The PDK used here is IHP SG13G2 with a modified .lib file: the timing, capacitance and power values were changed, while the .lef, .gds and wire RC files are unchanged. All results below are for the modified .lib, and differ from what the original PDK gives.

==> src/rtl/vending_machine_core.sv <==
// Parametrised vending controller: edge-detected coin/button intake, per-product
// prices, timed dispense, coin-by-coin change return and BCD credit display.
module vending_machine_core #(
  parameter int                              NUM_PRODUCTS   = 4,
  parameter int                              PRICE_W        = 8,
  parameter logic [NUM_PRODUCTS*PRICE_W-1:0] PRICES         = {8'd30, 8'd25, 8'd20, 8'd15},
  parameter int                              MAX_CREDIT     = 95,
  parameter int                              DISPENSE_TICKS = 50,
  parameter int                              TIMEOUT_TICKS  = 1000
) (
  input  logic                    clk,
  input  logic                    clr,
  input  logic                    tick_en,
  input  logic [2:0]              coin_in,
  input  logic [NUM_PRODUCTS-1:0] sel,
  input  logic                    cancel,
  output logic [NUM_PRODUCTS-1:0] dispense,
  output logic                    change_nickel,
  output logic                    change_dime,
  output logic                    coin_reject,
  output logic                    price_short,
  output logic [PRICE_W-1:0]      credit,
  output logic [3:0]              disp_dig1,
  output logic [3:0]              disp_dig2,
  output logic [3:0]              disp_dig3,
  output logic [3:0]              disp_dig4,
  output logic                    busy
);

  localparam int IDX_W = (NUM_PRODUCTS > 1) ? $clog2(NUM_PRODUCTS) : 1;
  localparam int TMAX  = (TIMEOUT_TICKS > DISPENSE_TICKS) ? TIMEOUT_TICKS : DISPENSE_TICKS;
  localparam int TIM_W = $clog2(TMAX + 1);
  localparam logic [TIM_W-1:0]   TIMEOUT_T = TIM_W'(TIMEOUT_TICKS);
  localparam logic [TIM_W-1:0]   DISP_T    = TIM_W'(DISPENSE_TICKS);
  localparam logic [PRICE_W:0]   MAX_EXT   = (PRICE_W+1)'(MAX_CREDIT);
  localparam logic [PRICE_W-1:0] C5        = PRICE_W'(5);
  localparam logic [PRICE_W-1:0] C10       = PRICE_W'(10);
  localparam logic [PRICE_W-1:0] C25       = PRICE_W'(25);
  localparam logic [PRICE_W-1:0] C100      = PRICE_W'(100);

  typedef enum logic [1:0] {S_IDLE, S_ACCUM, S_VEND, S_CHANGE} state_t;

  state_t                  state_q, state_d;
  logic [2:0]              coin_s_q, coin_s_d, coin_p_q, coin_p_d;
  logic [NUM_PRODUCTS-1:0] sel_s_q, sel_s_d, sel_p_q, sel_p_d;
  logic                    cancel_s_q, cancel_s_d, cancel_p_q, cancel_p_d;
  logic [PRICE_W-1:0]      credit_q, credit_d;
  logic [TIM_W-1:0]        timer_q, timer_d;
  logic [IDX_W-1:0]        vend_idx_q, vend_idx_d;
  logic [NUM_PRODUCTS-1:0] dispense_q, dispense_d;
  logic                    nickel_q, nickel_d, dime_q, dime_d;
  logic                    reject_q, reject_d, short_q, short_d;
  logic [3:0]              dig1_q, dig1_d, dig2_q, dig2_d, dig3_q, dig3_d, dig4_q, dig4_d;
  logic                    busy_q, busy_d;

  logic [PRICE_W-1:0] price_arr [NUM_PRODUCTS];

  for (genvar gi = 0; gi < NUM_PRODUCTS; gi++) begin : g_price
    assign price_arr[gi] = PRICES[gi*PRICE_W +: PRICE_W];
  end

  logic [2:0]              coin_ev;
  logic [NUM_PRODUCTS-1:0] sel_ev;
  logic                    cancel_ev;
  logic                    coin_one, coin_fit, sel_one, any_ev;
  logic [PRICE_W-1:0]      coin_val, sel_price;
  logic [PRICE_W:0]        coin_sum;
  logic [IDX_W-1:0]        sel_idx;
  logic [TIM_W-1:0]        tim_inc;

  always_comb begin
    coin_ev   = coin_s_q & ~coin_p_q;
    sel_ev    = sel_s_q & ~sel_p_q;
    cancel_ev = cancel_s_q & ~cancel_p_q;
    coin_one  = $onehot(coin_ev);
    sel_one   = $onehot(sel_ev);
    any_ev    = (coin_ev != 3'b000) || (sel_ev != '0) || cancel_ev;
    case (coin_ev)
      3'b001:  coin_val = C5;
      3'b010:  coin_val = C10;
      3'b100:  coin_val = C25;
      default: coin_val = '0;
    endcase
    coin_sum  = {1'b0, credit_q} + {1'b0, coin_val};
    coin_fit  = (coin_sum <= MAX_EXT);
    tim_inc   = timer_q + TIM_W'(1);
    sel_idx   = '0;
    sel_price = '0;
    for (int i = 0; i < NUM_PRODUCTS; i++) begin
      if (sel_ev[i]) begin
        sel_idx   = IDX_W'(i);
        sel_price = price_arr[i];
      end
    end
  end

  always_comb begin
    coin_s_d   = coin_in;
    coin_p_d   = coin_s_q;
    sel_s_d    = sel;
    sel_p_d    = sel_s_q;
    cancel_s_d = cancel;
    cancel_p_d = cancel_s_q;
    state_d    = state_q;
    credit_d   = credit_q;
    timer_d    = timer_q;
    vend_idx_d = vend_idx_q;
    dispense_d = dispense_q;
    nickel_d   = 1'b0;
    dime_d     = 1'b0;
    reject_d   = 1'b0;
    short_d    = 1'b0;

    case (state_q)
      S_IDLE: begin
        if (coin_ev != 3'b000) begin
          if (coin_one && coin_fit) begin
            credit_d = coin_sum[PRICE_W-1:0];
            timer_d  = '0;
            state_d  = S_ACCUM;
          end else begin
            reject_d = 1'b1;
          end
        end
      end
      S_ACCUM: begin
        if (any_ev) begin
          timer_d = '0;
        end else if (tick_en) begin
          timer_d = tim_inc;
        end
        // Priority: cancel, then a one-hot select, then coins; a coin that
        // arrives alongside a taken cancel/select is refused.
        if (cancel_ev) begin
          state_d  = S_CHANGE;
          reject_d = (coin_ev != 3'b000);
        end else if (sel_one && (credit_q >= sel_price)) begin
          state_d    = S_VEND;
          credit_d   = credit_q - sel_price;
          dispense_d = sel_ev;
          vend_idx_d = sel_idx;
          reject_d   = (coin_ev != 3'b000);
        end else begin
          short_d = sel_one;
          if (coin_ev != 3'b000) begin
            if (coin_one && coin_fit) begin
              credit_d = coin_sum[PRICE_W-1:0];
            end else begin
              reject_d = 1'b1;
            end
          end else if (!any_ev && tick_en && (tim_inc == TIMEOUT_T)) begin
            state_d = S_CHANGE;
            timer_d = '0;
          end
        end
      end
      S_VEND: begin
        reject_d = (coin_ev != 3'b000);
        if (tick_en) begin
          if (tim_inc == DISP_T) begin
            dispense_d = '0;
            timer_d    = '0;
            state_d    = (credit_q != '0) ? S_CHANGE : S_IDLE;
          end else begin
            timer_d = tim_inc;
          end
        end
      end
      S_CHANGE: begin
        reject_d = (coin_ev != 3'b000);
        if (tick_en) begin
          if (credit_q >= C10) begin
            dime_d   = 1'b1;
            credit_d = credit_q - C10;
          end else if (credit_q >= C5) begin
            nickel_d = 1'b1;
            credit_d = credit_q - C5;
          end else begin
            credit_d = '0;
            state_d  = S_IDLE;
          end
        end
      end
      default: state_d = S_IDLE;
    endcase

    // Digits follow the registered credit, so they trail it by one cycle.
    dig1_d = 4'(credit_q % C10);
    dig2_d = 4'((credit_q / C10) % C10);
    dig3_d = 4'(credit_q / C100);
    dig4_d = (state_d == S_VEND) ? 4'(vend_idx_d) : 4'hF;
    busy_d = (state_d == S_VEND) || (state_d == S_CHANGE);
  end

  always_ff @(posedge clk or posedge clr) begin
    if (clr) begin
      state_q    <= S_IDLE;
      coin_s_q   <= '0;
      coin_p_q   <= '0;
      sel_s_q    <= '0;
      sel_p_q    <= '0;
      cancel_s_q <= 1'b0;
      cancel_p_q <= 1'b0;
      credit_q   <= '0;
      timer_q    <= '0;
      vend_idx_q <= '0;
      dispense_q <= '0;
      nickel_q   <= 1'b0;
      dime_q     <= 1'b0;
      reject_q   <= 1'b0;
      short_q    <= 1'b0;
      dig1_q     <= 4'h0;
      dig2_q     <= 4'h0;
      dig3_q     <= 4'h0;
      dig4_q     <= 4'hF;
      busy_q     <= 1'b0;
    end else begin
      state_q    <= state_d;
      coin_s_q   <= coin_s_d;
      coin_p_q   <= coin_p_d;
      sel_s_q    <= sel_s_d;
      sel_p_q    <= sel_p_d;
      cancel_s_q <= cancel_s_d;
      cancel_p_q <= cancel_p_d;
      credit_q   <= credit_d;
      timer_q    <= timer_d;
      vend_idx_q <= vend_idx_d;
      dispense_q <= dispense_d;
      nickel_q   <= nickel_d;
      dime_q     <= dime_d;
      reject_q   <= reject_d;
      short_q    <= short_d;
      dig1_q     <= dig1_d;
      dig2_q     <= dig2_d;
      dig3_q     <= dig3_d;
      dig4_q     <= dig4_d;
      busy_q     <= busy_d;
    end
  end

  assign dispense      = dispense_q;
  assign change_nickel = nickel_q;
  assign change_dime   = dime_q;
  assign coin_reject   = reject_q;
  assign price_short   = short_q;
  assign credit        = credit_q;
  assign disp_dig1     = dig1_q;
  assign disp_dig2     = dig2_q;
  assign disp_dig3     = dig3_q;
  assign disp_dig4     = dig4_q;
  assign busy          = busy_q;

endmodule

==> config.mk <==
export PLATFORM = ihp-sg13g2
export DESIGN_NAME = vending_machine_core
export DESIGN_NICKNAME = d
export VERILOG_FILES = /design/src/rtl/vending_machine_core.sv
export SDC_FILE = /design/constraint.sdc
export NUM_CORES = 1
export LEC_CHECK = 0
export BUFFER_PORTS_ARGS = -buffer_cell sg13g2_buf_2
export CAP_MARGIN = 25
export CELL_PAD_IN_SITES_DETAIL_PLACEMENT = 2
export CELL_PAD_IN_SITES_GLOBAL_PLACEMENT = 2
export CORE_MARGIN = 20
export CORE_UTILIZATION = 39
export CTS_BUF_LIST = sg13g2_buf_4 sg13g2_buf_8
export DETAILED_ROUTE_END_ITERATION = 6
export GPL_ROUTABILITY_DRIVEN = 0
export GPL_TIMING_DRIVEN = 1
export LIB_FILES = /design/modified/sg13g2_stdcell_typ_1p20V_25C.lib
export PLACE_DENSITY_LB_ADDON = 0.05
export SETUP_SLACK_MARGIN = 0.05
export SLEW_MARGIN = 15
export SYNTH_ARGS = -nofsm -noshare
export SYNTH_HDL_FRONTEND = slang
export SYNTH_SLANG_ARGS = --single-unit
export TNS_END_PERCENT = 10
==> constraint.sdc <==
create_clock -name clk -period 1.6 [get_ports clk]
set_input_delay 0.32 -clock clk [delete_from_list [all_inputs] [get_ports clk]]
set_output_delay 0.32 -clock clk [all_outputs]
set_load 0.03 [all_outputs]
==> ihp-sg13g2_excerpts/config.mk <==
# Excerpt of ihp-sg13g2/config.mk
# A value set with ?= is a default, which the design's own settings replace.
export DONT_USE_CELLS += \
sg13g2_lgcp_1 \
sg13g2_sighold \
sg13g2_slgcp_1 \
sg13g2_dfrbp_2
export IO_PLACER_V ?= Metal2
export IO_PLACER_H ?= Metal3
export MIN_ROUTING_LAYER    ?= Metal2
export MAX_ROUTING_LAYER    ?= Metal5
==> ihp-sg13g2_excerpts/tech.lef <==
# Excerpt of ihp-sg13g2/lef/sg13g2_tech.lef
LAYER Metal1
  TYPE ROUTING ;
  DIRECTION HORIZONTAL ;
  PITCH 0.42 ;
  WIDTH 0.16 ;
END Metal1
LAYER Metal2
  TYPE ROUTING ;
  DIRECTION VERTICAL ;
  PITCH 0.48 ;
  WIDTH 0.20 ;
END Metal2
LAYER Metal3
  TYPE ROUTING ;
  DIRECTION HORIZONTAL ;
  PITCH 0.42 ;
  WIDTH 0.20 ;
END Metal3
LAYER Metal4
  TYPE ROUTING ;
  DIRECTION VERTICAL ;
  PITCH 0.48 ;
  WIDTH 0.20 ;
END Metal4
LAYER Metal5
  TYPE ROUTING ;
  DIRECTION HORIZONTAL ;
  PITCH 0.42 ;
  WIDTH 0.20 ;
END Metal5
# Excerpt of ihp-sg13g2/lef/sg13g2_stdcell.lef
SITE CoreSite
  CLASS CORE ;
  SIZE 0.48 BY 3.78 ;
END CoreSite
==> ihp-sg13g2_excerpts/setRC.tcl <==
# Excerpt of ihp-sg13g2/setRC.tcl
# Resistance in kohm and capacitance in pF, per um of wire. Final timing uses extracted values instead.
set_layer_rc -layer Metal2 -resistance 2.53519E-03 -capacitance 1.69121E-04
set_layer_rc -layer Metal3 -resistance 1.54329E-03 -capacitance 1.82832E-04
set_layer_rc -layer Metal4 -resistance 6.31424E-04 -capacitance 1.66454E-04
set_layer_rc -layer Metal5 -resistance 6.84051E-04 -capacitance 8.57431E-05
set_wire_rc -signal -resistance 2.07259E-03 -capacitance 1.73072E-04
set_wire_rc -clock -resistance 2.48603E-03 -capacitance 1.44812E-04
==> ihp-sg13g2_excerpts/modified/cells.lib <==
/* modified .lib (not the original values) */
/* An excerpt, not the whole library; the values are the modified ones that the flow read. It holds,
   for a selection of cell families, the type with the most instances after synthesis (run 1). Some
   cells of the worst setup path after synthesis (run 1) are included. Delay tables are given for
   some arcs of that path, cut to the rows and columns near its slews and loads. Where several
   tables fit an arc's edges, the slowest sets its delay; tables that set no delay on this path are
   left out. Further tables are examples, with their first few index points only. Other cells,
   attributes and tables are omitted. */
/* /design/modified/sg13g2_stdcell_typ_1p20V_25C.lib (modified) */
library (sg13g2_stdcell_typ_1p20V_25C) {
  delay_model : table_lookup;
  capacitive_load_unit (1,pf);
  leakage_power_unit : "1pW";
  time_unit : "1ns";
  voltage_unit : "1V";
  nom_voltage : 1.2;
  power_lut_template (POWER_7x7ds1) {
    variable_1 : input_transition_time;
    variable_2 : total_output_net_capacitance;
  }
  lu_table_template (TIMING_DELAY_7x7ds1) {
    variable_1 : input_net_transition;
    variable_2 : total_output_net_capacitance;
  }
  power_lut_template (passive_POWER_7x1ds1) {
    variable_1 : input_transition_time;
  }
  cell (sg13g2_a21oi_1) {
    area : 9.072;
    cell_leakage_power : 46.9356;
    pin (Y) {
      direction : "output";
      function : "!((A1*A2)+B1)";
    }
    pin (A1) {
      direction : "input";
      capacitance : 0.00382768;
    }
    pin (A2) {
      direction : "input";
      capacitance : 0.00387285;
    }
    pin (B1) {
      direction : "input";
      capacitance : 0.00365543;
    }
  }
  cell (sg13g2_a221oi_1) {
    area : 14.5152;
    pin (Y) {
      direction : "output";
      function : "!((A1*A2)+(B1*B2)+C1)";
      timing () {
        related_pin : "B1";
        timing_sense : negative_unate;
        timing_type : combinational;
        when : "(A1 * !A2 * B2 * !C1)";
        cell_rise (TIMING_DELAY_7x7ds1) {
          index_1 ("0.0186, 0.0966, 0.174");
          index_2 ("0.001, 0.0234");
          values ( \
            "0.0534439, 0.16589", \
            "0.0683788, 0.182532", \
            "0.0792882, 0.197074" \
          );
        }
      }
    }
    pin (A1) {
      direction : "input";
      capacitance : 0.00376752;
    }
    pin (A2) {
      direction : "input";
      capacitance : 0.00381314;
    }
    pin (B1) {
      direction : "input";
      capacitance : 0.00371415;
    }
    pin (B2) {
      direction : "input";
      capacitance : 0.00383615;
    }
    pin (C1) {
      direction : "input";
      capacitance : 0.00362699;
    }
  }
  cell (sg13g2_and2_1) {
    area : 9.072;
    cell_leakage_power : 83.9421;
    pin (X) {
      direction : "output";
      function : "(A*B)";
    }
    pin (A) {
      direction : "input";
      capacitance : 0.0021866;
    }
    pin (B) {
      direction : "input";
      capacitance : 0.00218106;
    }
  }
  cell (sg13g2_and4_1) {
    area : 14.5152;
    pin (X) {
      direction : "output";
      function : "(A*B*C*D)";
      timing () {
        related_pin : "B";
        timing_sense : positive_unate;
        timing_type : combinational;
        cell_rise (TIMING_DELAY_7x7ds1) {
          index_1 ("0.0186, 0.0966, 0.174");
          index_2 ("0.001, 0.0234");
          values ( \
            "0.10717, 0.177069", \
            "0.131919, 0.202058", \
            "0.15167, 0.223037" \
          );
        }
      }
      timing () {
        related_pin : "C";
        timing_sense : positive_unate;
        timing_type : combinational;
        cell_fall (TIMING_DELAY_7x7ds1) {
          index_1 ("0.0186, 0.0966, 0.174");
          index_2 ("0.001, 0.0234");
          values ( \
            "0.0613091, 0.110543", \
            "0.0938456, 0.143727", \
            "0.116283, 0.167479" \
          );
        }
      }
    }
    pin (A) {
      direction : "input";
      capacitance : 0.002038;
    }
    pin (B) {
      direction : "input";
      capacitance : 0.00214638;
    }
    pin (C) {
      direction : "input";
      capacitance : 0.00214242;
    }
    pin (D) {
      direction : "input";
      capacitance : 0.00214927;
    }
  }
  cell (sg13g2_buf_1) {
    area : 7.2576;
    cell_leakage_power : 73.9124;
    pin (X) {
      direction : "output";
      function : "A";
    }
    pin (A) {
      direction : "input";
      capacitance : 0.00203705;
    }
  }
  cell (sg13g2_buf_4) {
    area : 14.5152;
    pin (X) {
      direction : "output";
      function : "A";
      timing () {
        related_pin : "A";
        timing_sense : positive_unate;
        timing_type : combinational;
        cell_rise (TIMING_DELAY_7x7ds1) {
          index_1 ("0.0966, 0.174, 0.3294");
          index_2 ("0.001, 0.0936, 0.156");
          values ( \
            "0.0720397, 0.121187, 0.149214", \
            "0.0909242, 0.141654, 0.169573", \
            "0.11905, 0.173214, 0.200427" \
          );
        }
      }
    }
    pin (A) {
      direction : "input";
      capacitance : 0.00333193;
    }
  }
  cell (sg13g2_dfrbpq_1) {
    area : 48.9888;
    cell_leakage_power : 234.837;
    pin (Q) {
      direction : "output";
      function : "IQ";
      timing () {
        related_pin : "CLK";
        timing_sense : non_unate;
        timing_type : rising_edge;
        cell_rise (TIMING_DELAY_7x7ds1) {
          index_1 ("0.0186, 0.0966");
          index_2 ("0.0234, 0.039");
          values ( \
            "0.221556, 0.264872", \
            "0.259702, 0.303134" \
          );
        }
      }
    }
    pin (CLK) {
      direction : "input";
      capacitance : 0.00288047;
      internal_power () {
        rise_power (passive_POWER_7x1ds1) {
          index_1 ("0.0186, 0.0966");
          values ( \
            "0.00784323, 0.00756895" \
          );
        }
      }
    }
    pin (D) {
      direction : "input";
      capacitance : 0.0014764;
    }
    pin (RESET_B) {
      direction : "input";
      capacitance : 0.00529013;
    }
    ff (IQ,IQN) {
      clear : "RESET_B'";
      clocked_on : "CLK";
      next_state : "D";
    }
  }
  cell (sg13g2_inv_1) {
    area : 5.4432;
    cell_leakage_power : 25.2013;
    pin (Y) {
      direction : "output";
      function : "!(A)";
      timing () {
        related_pin : "A";
        timing_sense : negative_unate;
        timing_type : combinational;
        cell_rise (TIMING_DELAY_7x7ds1) {
          index_1 ("0.0186, 0.0966");
          index_2 ("0.001, 0.0234, 0.039");
          values ( \
            "0.0166574, 0.0687665, 0.103791", \
            "0.0322651, 0.103177, 0.139597" \
          );
        }
      }
    }
    pin (A) {
      direction : "input";
      capacitance : 0.0028101;
    }
  }
  cell (sg13g2_mux2_1) {
    area : 18.144;
    cell_leakage_power : 130.56;
    pin (X) {
      direction : "output";
      function : "(!S*A0)+(S*A1)";
      timing () {
        related_pin : "A0";
        timing_sense : positive_unate;
        timing_type : combinational;
        cell_rise (TIMING_DELAY_7x7ds1) {
          index_1 ("0.0186, 0.0966, 0.174");
          index_2 ("0.001, 0.0234, 0.039");
          values ( \
            "0.0762072, 0.144328, 0.187146", \
            "0.110464, 0.178905, 0.221816", \
            "0.133775, 0.203078, 0.246127" \
          );
        }
      }
    }
    pin (A0) {
      direction : "input";
      capacitance : 0.00319763;
    }
    pin (A1) {
      direction : "input";
      capacitance : 0.0033173;
    }
    pin (S) {
      direction : "input";
      capacitance : 0.00580786;
    }
  }
  cell (sg13g2_nand2_1) {
    area : 7.2576;
    cell_leakage_power : 43.0602;
    pin (Y) {
      direction : "output";
      function : "!(A*B)";
    }
    pin (A) {
      direction : "input";
      capacitance : 0.00279935;
    }
    pin (B) {
      direction : "input";
      capacitance : 0.00288878;
    }
  }
  cell (sg13g2_nand4_1) {
    area : 10.8864;
    pin (Y) {
      direction : "output";
      function : "!(A*B*C*D)";
      timing () {
        related_pin : "D";
        timing_sense : negative_unate;
        timing_type : combinational;
        cell_fall (TIMING_DELAY_7x7ds1) {
          index_1 ("0.0186, 0.0966");
          index_2 ("0.001, 0.0234");
          values ( \
            "0.0771494, 0.242628", \
            "0.101178, 0.269686" \
          );
        }
      }
    }
    pin (A) {
      direction : "input";
      capacitance : 0.0027849;
    }
    pin (B) {
      direction : "input";
      capacitance : 0.00292003;
    }
    pin (C) {
      direction : "input";
      capacitance : 0.0029382;
    }
    pin (D) {
      direction : "input";
      capacitance : 0.00290936;
    }
  }
  cell (sg13g2_nor2_1) {
    area : 7.2576;
    cell_leakage_power : 55.5587;
    pin (Y) {
      direction : "output";
      function : "!(A+B)";
      internal_power () {
        related_pin : "B";
        rise_power (POWER_7x7ds1) {
          index_1 ("0.0186, 0.0966");
          index_2 ("0.001, 0.0234");
          values ( \
            "0.00199674, 0.00237021", \
            "0.00192217, 0.00214379" \
          );
        }
      }
    }
    pin (A) {
      direction : "input";
      capacitance : 0.00319271;
    }
    pin (B) {
      direction : "input";
      capacitance : 0.00306501;
    }
  }
  cell (sg13g2_nor4_2) {
    area : 21.7728;
    pin (Y) {
      direction : "output";
      function : "!(A+B+C+D)";
      timing () {
        related_pin : "B";
        timing_sense : negative_unate;
        timing_type : combinational;
        cell_fall (TIMING_DELAY_7x7ds1) {
          index_1 ("0.0966, 0.174");
          index_2 ("0.001, 0.0468, 0.078");
          values ( \
            "0.0349468, 0.0757973, 0.0972851", \
            "0.0459348, 0.0972532, 0.122033" \
          );
        }
      }
    }
    pin (A) {
      direction : "input";
      capacitance : 0.00604682;
    }
    pin (B) {
      direction : "input";
      capacitance : 0.00600302;
    }
    pin (C) {
      direction : "input";
      capacitance : 0.00595566;
    }
    pin (D) {
      direction : "input";
      capacitance : 0.00581067;
    }
  }
  cell (sg13g2_o21ai_1) {
    area : 9.072;
    cell_leakage_power : 51.9224;
    pin (Y) {
      direction : "output";
      function : "!((A1+A2)*B1)";
      timing () {
        related_pin : "A1";
        timing_sense : negative_unate;
        timing_type : combinational;
        cell_rise (TIMING_DELAY_7x7ds1) {
          index_1 ("0.0186, 0.0966");
          index_2 ("0.001, 0.0234, 0.039");
          values ( \
            "0.0414417, 0.138649, 0.20521", \
            "0.0591159, 0.15874, 0.225477" \
          );
        }
      }
      internal_power () {
        related_pin : "B1";
        rise_power (POWER_7x7ds1) {
          index_1 ("0.0186, 0.0966");
          index_2 ("0.001, 0.0234, 0.039");
          values ( \
            "0.00107021, 0.00139475, 0.00138993", \
            "0.000973288, 0.00124559, 0.00127022" \
          );
        }
      }
    }
    pin (A1) {
      direction : "input";
      capacitance : 0.00357384;
    }
    pin (A2) {
      direction : "input";
      capacitance : 0.00354104;
    }
    pin (B1) {
      direction : "input";
      capacitance : 0.00340221;
    }
  }
  cell (sg13g2_or2_1) {
    area : 9.072;
    cell_leakage_power : 71.2349;
    pin (X) {
      direction : "output";
      function : "(A+B)";
      timing () {
        related_pin : "A";
        timing_sense : positive_unate;
        timing_type : combinational;
        cell_rise (TIMING_DELAY_7x7ds1) {
          index_1 ("0.0186, 0.0966");
          index_2 ("0.001, 0.0234, 0.039");
          values ( \
            "0.0315654, 0.068511, 0.0928334", \
            "0.052377, 0.0896157, 0.113968" \
          );
        }
      }
    }
    pin (A) {
      direction : "input";
      capacitance : 0.00237;
    }
    pin (B) {
      direction : "input";
      capacitance : 0.00220524;
    }
  }
  cell (sg13g2_tielo) {
    area : 7.2576;
    cell_leakage_power : 43.386;
    pin (L_LO) {
      direction : "output";
      function : "0";
    }
  }
  cell (sg13g2_xnor2_1) {
    area : 14.5152;
    cell_leakage_power : 89.5928;
    pin (Y) {
      direction : "output";
      function : "!(A^B)";
      timing () {
        related_pin : "A";
        timing_sense : non_unate;
        timing_type : combinational;
        cell_rise (TIMING_DELAY_7x7ds1) {
          index_1 ("0.0186, 0.0966");
          index_2 ("0.001, 0.0234, 0.039");
          values ( \
            "0.0315497, 0.108121, 0.160281", \
            "0.0475239, 0.126778, 0.17915" \
          );
        }
      }
    }
    pin (A) {
      direction : "input";
      capacitance : 0.00601532;
    }
    pin (B) {
      direction : "input";
      capacitance : 0.00544449;
    }
  }
}
Results with the modified .lib:
Use of the excerpt's cells after synthesis (run 1)
{ "synth_cells_by_type": {"columns": ["cell_type", "n", "area_um2"], "rows": [
  ["dfrbpq_1", 59, 2890.3],
  ["o21ai_1", 58, 526.2],
  ["nor2_1", 54, 391.9],
  ["nand2_1", 53, 384.7],
  ["buf_1", 45, 326.6],
  ["a21oi_1", 41, 372.0],
  ["inv_1", 27, 147.0],
  ["a221oi_1", 13, 188.7],
  ["nand4_1", 13, 141.5],
  ["and2_1", 11, 99.8],
  ["xnor2_1", 9, 130.6],
  ["or2_1", 7, 63.5],
  ["mux2_1", 6, 108.9],
  ["and4_1", 5, 72.6],
  ["nor4_2", 2, 43.5],
  ["buf_4", 1, 14.5],
  ["tielo", 1, 7.3],
  ["types not in the excerpt (18)", 159, 1692.4],
  ["all cells", 564, 7601.9]
]} }

Worst setup path after synthesis (run 1), arc by arc
Ideal clock, no wire load.
{ "synth_path_start": {"path_kind": "register to register", "launch_clock_arrival_ns": 0.0000} }
{ "synth_arcs": {"columns": ["cell_type", "arc", "edges", "input_transition_ns", "fanout", "output_load_pF", "arc_delay_ns"], "rows": [
  ["dfrbpq_1", "CLK -> Q", "rise -> rise", 0.0000, 2, 0.0335, 0.2404],
  ["buf_4", "A -> X", "rise -> rise", 0.1435, 9, 0.0254, 0.0967],
  ["and2_1", "A -> X", "rise -> rise", 0.0303, 1, 0.0030, 0.0650],
  ["nand4_1", "D -> Y", "rise -> fall", 0.0232, 2, 0.0049, 0.1077],
  ["and4_1", "C -> X", "fall -> fall", 0.0920, 1, 0.0060, 0.1031],
  ["nor4_2", "B -> Y", "fall -> rise", 0.0298, 6, 0.0217, 0.1359],
  ["nor4_2", "B -> Y", "rise -> fall", 0.1394, 6, 0.0182, 0.0586],
  ["a221oi_1", "B1 -> Y", "fall -> rise", 0.0393, 4, 0.0094, 0.1000],
  ["and4_1", "B -> X", "rise -> rise", 0.1042, 1, 0.0015, 0.1353]
]} }
{ "synth_capture": {"arrival_time_ns": 1.0426, "required_ns": 1.4816, "slack_ns": 0.4390} }

Results with the modified .lib:
==> results of run 1 <==
## per-stage QoR
step	power (mW)	instances	instance area, um^2
after floorplan	3.99	565	7610
after global placement	4.81	601	7900
after detailed placement	4.91	601	7900
after CTS	5.86	623	8330
after global routing	6.29	623	8330
final	5.82	623	8330
## cells by family (layout without fill, tap and decap cells)
kind of cell	count (synthesis)	count (layout)	synth area share [%]
XOR/XNOR	11	11	2.10
buffers and inverters	80	138	7.64
other	1	2	0.0955
AND/OR/NAND/NOR	266	266	31.5
multiplexers	7	7	1.93
AO/OA/AOI/OAI	140	140	18.7
flip-flops	59	59	38.0
## final timing paths
kind / startpoint / slack (ps) / cells after the start / endpoint
max: coin_p_q[2]$_DFF_PP0_ / 180 / 9 / timer_q[3]$_DFFE_PP0P_
min: coin_p_d[0]$_DFF_PP0_ / 220 / 0 / coin_p_q[0]$_DFF_PP0_
max reg2reg: coin_p_q[2]$_DFF_PP0_ / 180 / 9 / timer_q[3]$_DFFE_PP0P_
min reg2reg: coin_p_d[0]$_DFF_PP0_ / 220 / 0 / coin_p_q[0]$_DFF_PP0_
max in group asynchronous: clr / 830 / 4 / disp_dig3[0]$_DFF_PP0_
min in group asynchronous: clr / 450 / 2 / sel_p_d[2]$_DFF_PP0_
## power groups by stage
stage               logic (mW)  clock network [mW]  registers (mW)
finish                    2.91               0.917            2.00
global route              3.25                1.01            2.04
CTS                       2.92               0.946            2.00
detailed placement        2.90                   0            2.01
global placement          2.81                   0            1.99
floorplan                 1.88                   0            2.11
## critical path, delay by kind of cell, from the launching register on
kind	cells	cell delay (ps)
AO/OA/AOI/OAI	2	140
buffers and inverters	1	130
AND/OR/NAND/NOR	6	850
flip-flops	1	180
## metal layers
metal / up-vias / part of all wire, %
Metal1: 2125 / -
Metal2: 1961 / 54
Metal3: 58 / 44
Metal4: 0 / 1.9
Metal5: - / 0
## state kept, by name, indices dropped and copies added, names as in the netlist, 2 cells and up
name	cells
disp_dig1	4
disp_dig2	4
sel_p_q	4
credit	8
vend_idx_q	2
coin_p_q	3
coin_p_d	3
timer_q	10
sel_p_d	4
disp_dig3	2
disp_dig4	3
dispense	4
## cells in the mapped netlist (2+ instances only)
library cell / number / area, um^2
a221oi_1: 13 / 189
dfrbpq_1: 59 / 2890
mux2_1: 6 / 109
nand2b_2: 2 / 29.0
nand3_1: 20 / 181
buf_2: 5 / 45.4
nand2_1: 53 / 385
or2_1: 7 / 63.5
nand2b_1: 23 / 209
and4_1: 5 / 72.6
nor2b_1: 17 / 154
a21oi_1: 41 / 372
o21ai_1: 58 / 526
and3_1: 4 / 50.8
buf_8: 2 / 47.2
nor3_1: 28 / 254
nor4_2: 2 / 43.5
a22oi_1: 11 / 119
nor4_1: 18 / 196
xor2_1: 2 / 29.0
a21o_1: 17 / 216
nor2_1: 54 / 392
or3_1: 3 / 38.1
or4_1: 3 / 43.5
xnor2_1: 9 / 131
and2_1: 11 / 99.8
inv_1: 27 / 147
nand4_1: 13 / 142
buf_1: 45 / 327
## cell type report
cell class              count  area [um^2]
inverters                  27          147
fillers                  1317        10600
clock inverters             5         27.2
tie cells                   2         14.5
flip-flops and latches     59         2890
repair buffers             89          728
clock buffers              17          401
multi-input cells         424         4120
==> impl_metrics.env, run 1 <==
export IMPL_outcome="complete, but fails checks"
export IMPL_failed_checks="max-fanout violations"
export IMPL_p_int_mw=2.99
export IMPL_cts_buffer_depth=2
export IMPL_swShare_pct=48.6
export IMPL_hpwl_mm=15.5
export IMPL_die_x_um=180
export IMPL_cp_required_ps=1610
export IMPL_netlist_area_um2=7600
export IMPL_layout_drive_gt1_share_pct=10.9
export IMPL_fp_dieH_um=180
export IMPL_track_usage_pct=8.46
export IMPL_path_clk_slew_ps=20
export IMPL_ys_seq_area_share_pct=38.0
export IMPL_drc=0
export IMPL_grt_start_max_net_pins=17
export IMPL_power_frac_seq_pct=34.3
export IMPL_routed_wl_metal3_mm=8.69
export IMPL_ys_seq_elements=59
export IMPL_port_buffers=41
export IMPL_ys_warn_count=1
export IMPL_final_common_cell="dfrbpq_1"
export IMPL_hold_buffers=0
export IMPL_ys_flop_type="dfrbpq_1"
export IMPL_crit_type="reg2reg"
export IMPL_detail_route_vias_per_cell=6.65
export IMPL_syn_inst=564
export IMPL_cts_resized_gates=0
export IMPL_layout_common_cells="dfrbpq_1, o21ai_1, nor2_1"
export IMPL_final_util_pct=44.0
export IMPL_maxSlewViolCount=0
export IMPL_power_density_nw_per_um2=699
export IMPL_slowest_stage="nand4_1"
export IMPL_area_growth_syn_to_layout_pct=9.59
export IMPL_drv_fanout=1
export IMPL_initial_core_util_pct=40.1
export IMPL_power_leakage_nw=486
export IMPL_gr_usage_metal4_pct=0
export IMPL_setup_viol=0
export IMPL_detail_route_wl_per_cell_um=31.4
export IMPL_cts_setup_buffers=0
export IMPL_fin_crit_ps=1420
export IMPL_finClkSkew_ps=8.01
export IMPL_ant_nets=0
export IMPL_grt_busiest_layer="Metal2"
export IMPL_cts_tree="done"
export IMPL_antenna_found_initial=0
export IMPL_dieArea_um2=32300
export IMPL_clock_power_share_pct=15.7
export IMPL_clk_latency_ps=140
export IMPL_wl_metal4_um=369
export IMPL_slew_headroom_pct=88.8
export IMPL_path_cells="nand2b_2 > nand4_1 > and4_1 > nor4_2 > nor4_2 > o21ai_1 > buf_1 > nand2_1 > o21ai_1"
export IMPL_diodes=0
export IMPL_grt_ovfl_total=0
export IMPL_cts_sinks=59
export IMPL_hold_viol=0
export IMPL_yosys_cell_types_count=35
export IMPL_num_vias=4144
export IMPL_cp_arrival_ps=1430
export IMPL_wl_mm=19.6
export IMPL_grt_pass1_wl_mm=31.1
export IMPL_maxCapViolCount=0
export IMPL_use_metal2_pct=21.1
export IMPL_root_buffer="buf_8"
export IMPL_syn_avg_cell_area_um2=13.5
export IMPL_p_comb_share_pct=49.9
export IMPL_fin_nets=631
export IMPL_placementRows=36
export IMPL_critical_path_max_stage_delay_ps=250
export IMPL_tightest_slew_ps=281
export IMPL_firstDrtPassIters=4
export IMPL_taps=0
export IMPL_cp_end_kind="register"
export IMPL_fin_tns_setup_ps=0
export IMPL_rsz0062_at_grt="no"
export IMPL_htreeDepth=4
export IMPL_crit_fanout=7
export IMPL_netSwitchingPower_mw=2.83
export IMPL_fin_crit_sh_pct=88.8
export IMPL_holdWs_ps=218
export IMPL_drt_metal2_wl_mm=10.5
export IMPL_fin_ws_ps=180
export IMPL_pin_count=44
export IMPL_cts_buffers=17
export IMPL_metal3_usage_pct=13.6
export IMPL_dr_first_iter_drc_count=153
export IMPL_grt_pass1_vias=4596
export IMPL_min_path_type="reg2reg"
export IMPL_ir_drop_v=0.0156
export IMPL_fmax_ghz=0.704
export IMPL_core_um2=18900
export IMPL_worstSetupStartpointType="register"
export IMPL_preCtsSetupSlack_ps=206
No activity file was read; power rests on OpenSTA's default activity.
==> inputs of run 2 (changes only) <==
clock period = 1.5 ns   (was 1.6 ns; I/O delays follow)
Results with the modified .lib:
==> impl_metrics.env, run 2 (same netlist as run 1, synthesis figures left out) <==
export IMPL_outcome="complete, but fails checks"
export IMPL_failed_checks="max-fanout violations"
export IMPL_drc=0
export IMPL_fin_area_um2=8470
export IMPL_hpwl_mm=15.5
export IMPL_drt_metal2_wl_mm=10.6
export IMPL_fin_nets=646
export IMPL_final_cells=638
export IMPL_cp_end_kind="register"
export IMPL_initial_core_util_pct=40.1
export IMPL_routed_wl_metal3_mm=9.00
export IMPL_p_comb_share_pct=50.9
export IMPL_power_leakage_nw=482
export IMPL_detail_route_wl_per_cell_um=31.2
export IMPL_fin_crit_ps=1340
export IMPL_ir_drop_v=0.0305
export IMPL_taps=0
export IMPL_ant_nets=0
export IMPL_grt_busiest_layer="Metal2"
export IMPL_cp_required_ps=1510
export IMPL_port_buffers=41
export IMPL_power_frac_seq_pct=33.6
export IMPL_tightest_slew_ps=259
export IMPL_power_density_nw_per_um2=742
export IMPL_pin_count=44
export IMPL_dpl_cell_count=613
export IMPL_largest_register="timer_q"
export IMPL_area_growth_syn_to_layout_pct=11.4
export IMPL_setup_viol=0
export IMPL_p_int_mw=3.21
export IMPL_wl_mm=19.9
export IMPL_root_buffer="buf_8"
export IMPL_gr_usage_metal4_pct=0
export IMPL_slowest_stage="a221oi_1"
export IMPL_min_path_type="reg2reg"
export IMPL_netSwitchingPower_mw=3.07
export IMPL_hold_viol=0
export IMPL_crit_type="reg2reg"
export IMPL_htreeDepth=4
export IMPL_slew_headroom_pct=89.7
export IMPL_cts_buffers=17
export IMPL_antenna_found_initial=0
export IMPL_swShare_pct=48.9
export IMPL_finClkSkew_ps=4.45
export IMPL_dieArea_um2=32300
export IMPL_path_cells="nand2b_1 > xnor2_1 > a221oi_1 > o21ai_1 > inv_1 > nand2_1 > o21ai_1 > mux2_1"
export IMPL_grt_pass1_vias=4624
export IMPL_die_x_um=180
export IMPL_core_um2=18900
export IMPL_worstSetupStartpointType="register"
export IMPL_hold_buffers=0
export IMPL_use_metal2_pct=21.0
export IMPL_wl_metal4_um=308
export IMPL_final_common_cell="dfrbpq_1"
export IMPL_maxCapViolCount=0
export IMPL_largest_register_ffs=10
export IMPL_critPathMostFrequentCell="o21ai_1"
export IMPL_cp_arrival_ps=1350
export IMPL_layout_drive_gt1_share_pct=11.3
export IMPL_fp_dieH_um=180
export IMPL_placedInstanceArea_um2=8010
export IMPL_fin_tns_setup_ps=0
export IMPL_critical_path_max_stage_delay_ps=210
export IMPL_cts_tree="done"
export IMPL_cts_sinks=59
export IMPL_fmax_ghz=0.746
export IMPL_cp_buffers_inverters=1
export IMPL_placementRows=36
export IMPL_critPathTopFamily="compound AO/OA/AOI/OAI gates"
export IMPL_grt_ovfl_total=0
export IMPL_clk_latency_ps=130
export IMPL_clock_power_share_pct=15.5
export IMPL_metal3_usage_pct=14.0
export IMPL_grt_start_max_net_pins=17
export IMPL_maxSlewViolCount=0
export IMPL_crit_fanout=7
export IMPL_dr_first_iter_drc_count=212
export IMPL_layout_common_cells="dfrbpq_1, o21ai_1, buf_1"
export IMPL_firstDrtPassIters=4
export IMPL_drv_fanout=1
export IMPL_num_vias=4278
export IMPL_track_usage_pct=8.56
export IMPL_diodes=0
export IMPL_detail_route_vias_per_cell=6.71
export IMPL_rsz0062_at_grt="yes"
export IMPL_cts_buffer_depth=2
export IMPL_path_clk_slew_ps=20
export IMPL_fin_crit_sh_pct=89.4
export IMPL_grt_pass1_wl_mm=31.2
run 2: cell types whose count changed in the layout (fill, tap and decap cells not counted), sizes merged:
cell,change
buf,+15
run 2: what timing repair did:
action / CTS / global route
endpoints found under the hold margin: 0 / 0
resized for setup: 0 / 2
endpoints found under the setup margin: 0 / 10
setup buffers: 0 / 3
run 2: layout make-up:
type	count	area (um^2)
clock buffer	17	401
clock inverter	5	27.2
fill	1314	10500
inverter	27	147
multi-input combinational	424	4130
sequential	59	2890
tie	2	14.5
timing repair buffer	104	855
run 2: worst paths after layout:
kind	from	to	slack [ps]	cells past startpoint
worst min register to register	cancel_p_d$_DFF_PP0_	cancel_p_q$_DFF_PP0_	210	0
min in group asynchronous	clr	sel_p_d[3]$_DFF_PP0_	490	2
worst max register to register	sel_p_d[2]$_DFF_PP0_	credit[5]$_DFFE_PP0P_	160	8
worst max-delay path	sel_p_d[2]$_DFF_PP0_	credit[5]$_DFFE_PP0P_	160	8
max in group asynchronous	clr	disp_dig1[1]$_DFF_PP0_	730	4
worst min-delay path	cancel_p_d$_DFF_PP0_	cancel_p_q$_DFF_PP0_	210	0
run 2: routing by layer:
layer	vias to the layer above	share of wire, %
Metal1	2154	-
Metal5	-	0
Metal2	2058	53
Metal4	0	1.5
Metal3	66	45
run 2: power groups by stage:
stage / Combinational [mW] / Sequential (mW) / Clock (mW)
floorplan: 2.00 / 2.25 / 0
detailed placement: 3.17 / 2.11 / 0
global placement: 3.08 / 2.11 / 0
finish: 3.20 / 2.11 / 0.976
CTS: 3.19 / 2.11 / 0.999
global route: 3.55 / 2.15 / 1.07
run 2: stage by stage:
| step | utilization, % | hold WS, ps | power (mW) | setup WS [ps] |
|---|---|---|---|---|
| floorplan | - | 201 | 4.26 | 125 |
| global placement | 42.3 | 205 | 5.19 | 151 |
| detailed placement | 42.3 | 211 | 5.28 | 86.1 |
| CTS | 44.5 | 216 | 6.30 | 51.5 |
| global route | 44.7 | 217 | 6.77 | 36.1 |
| finish | 44.7 | 214 | 6.28 | 159 |
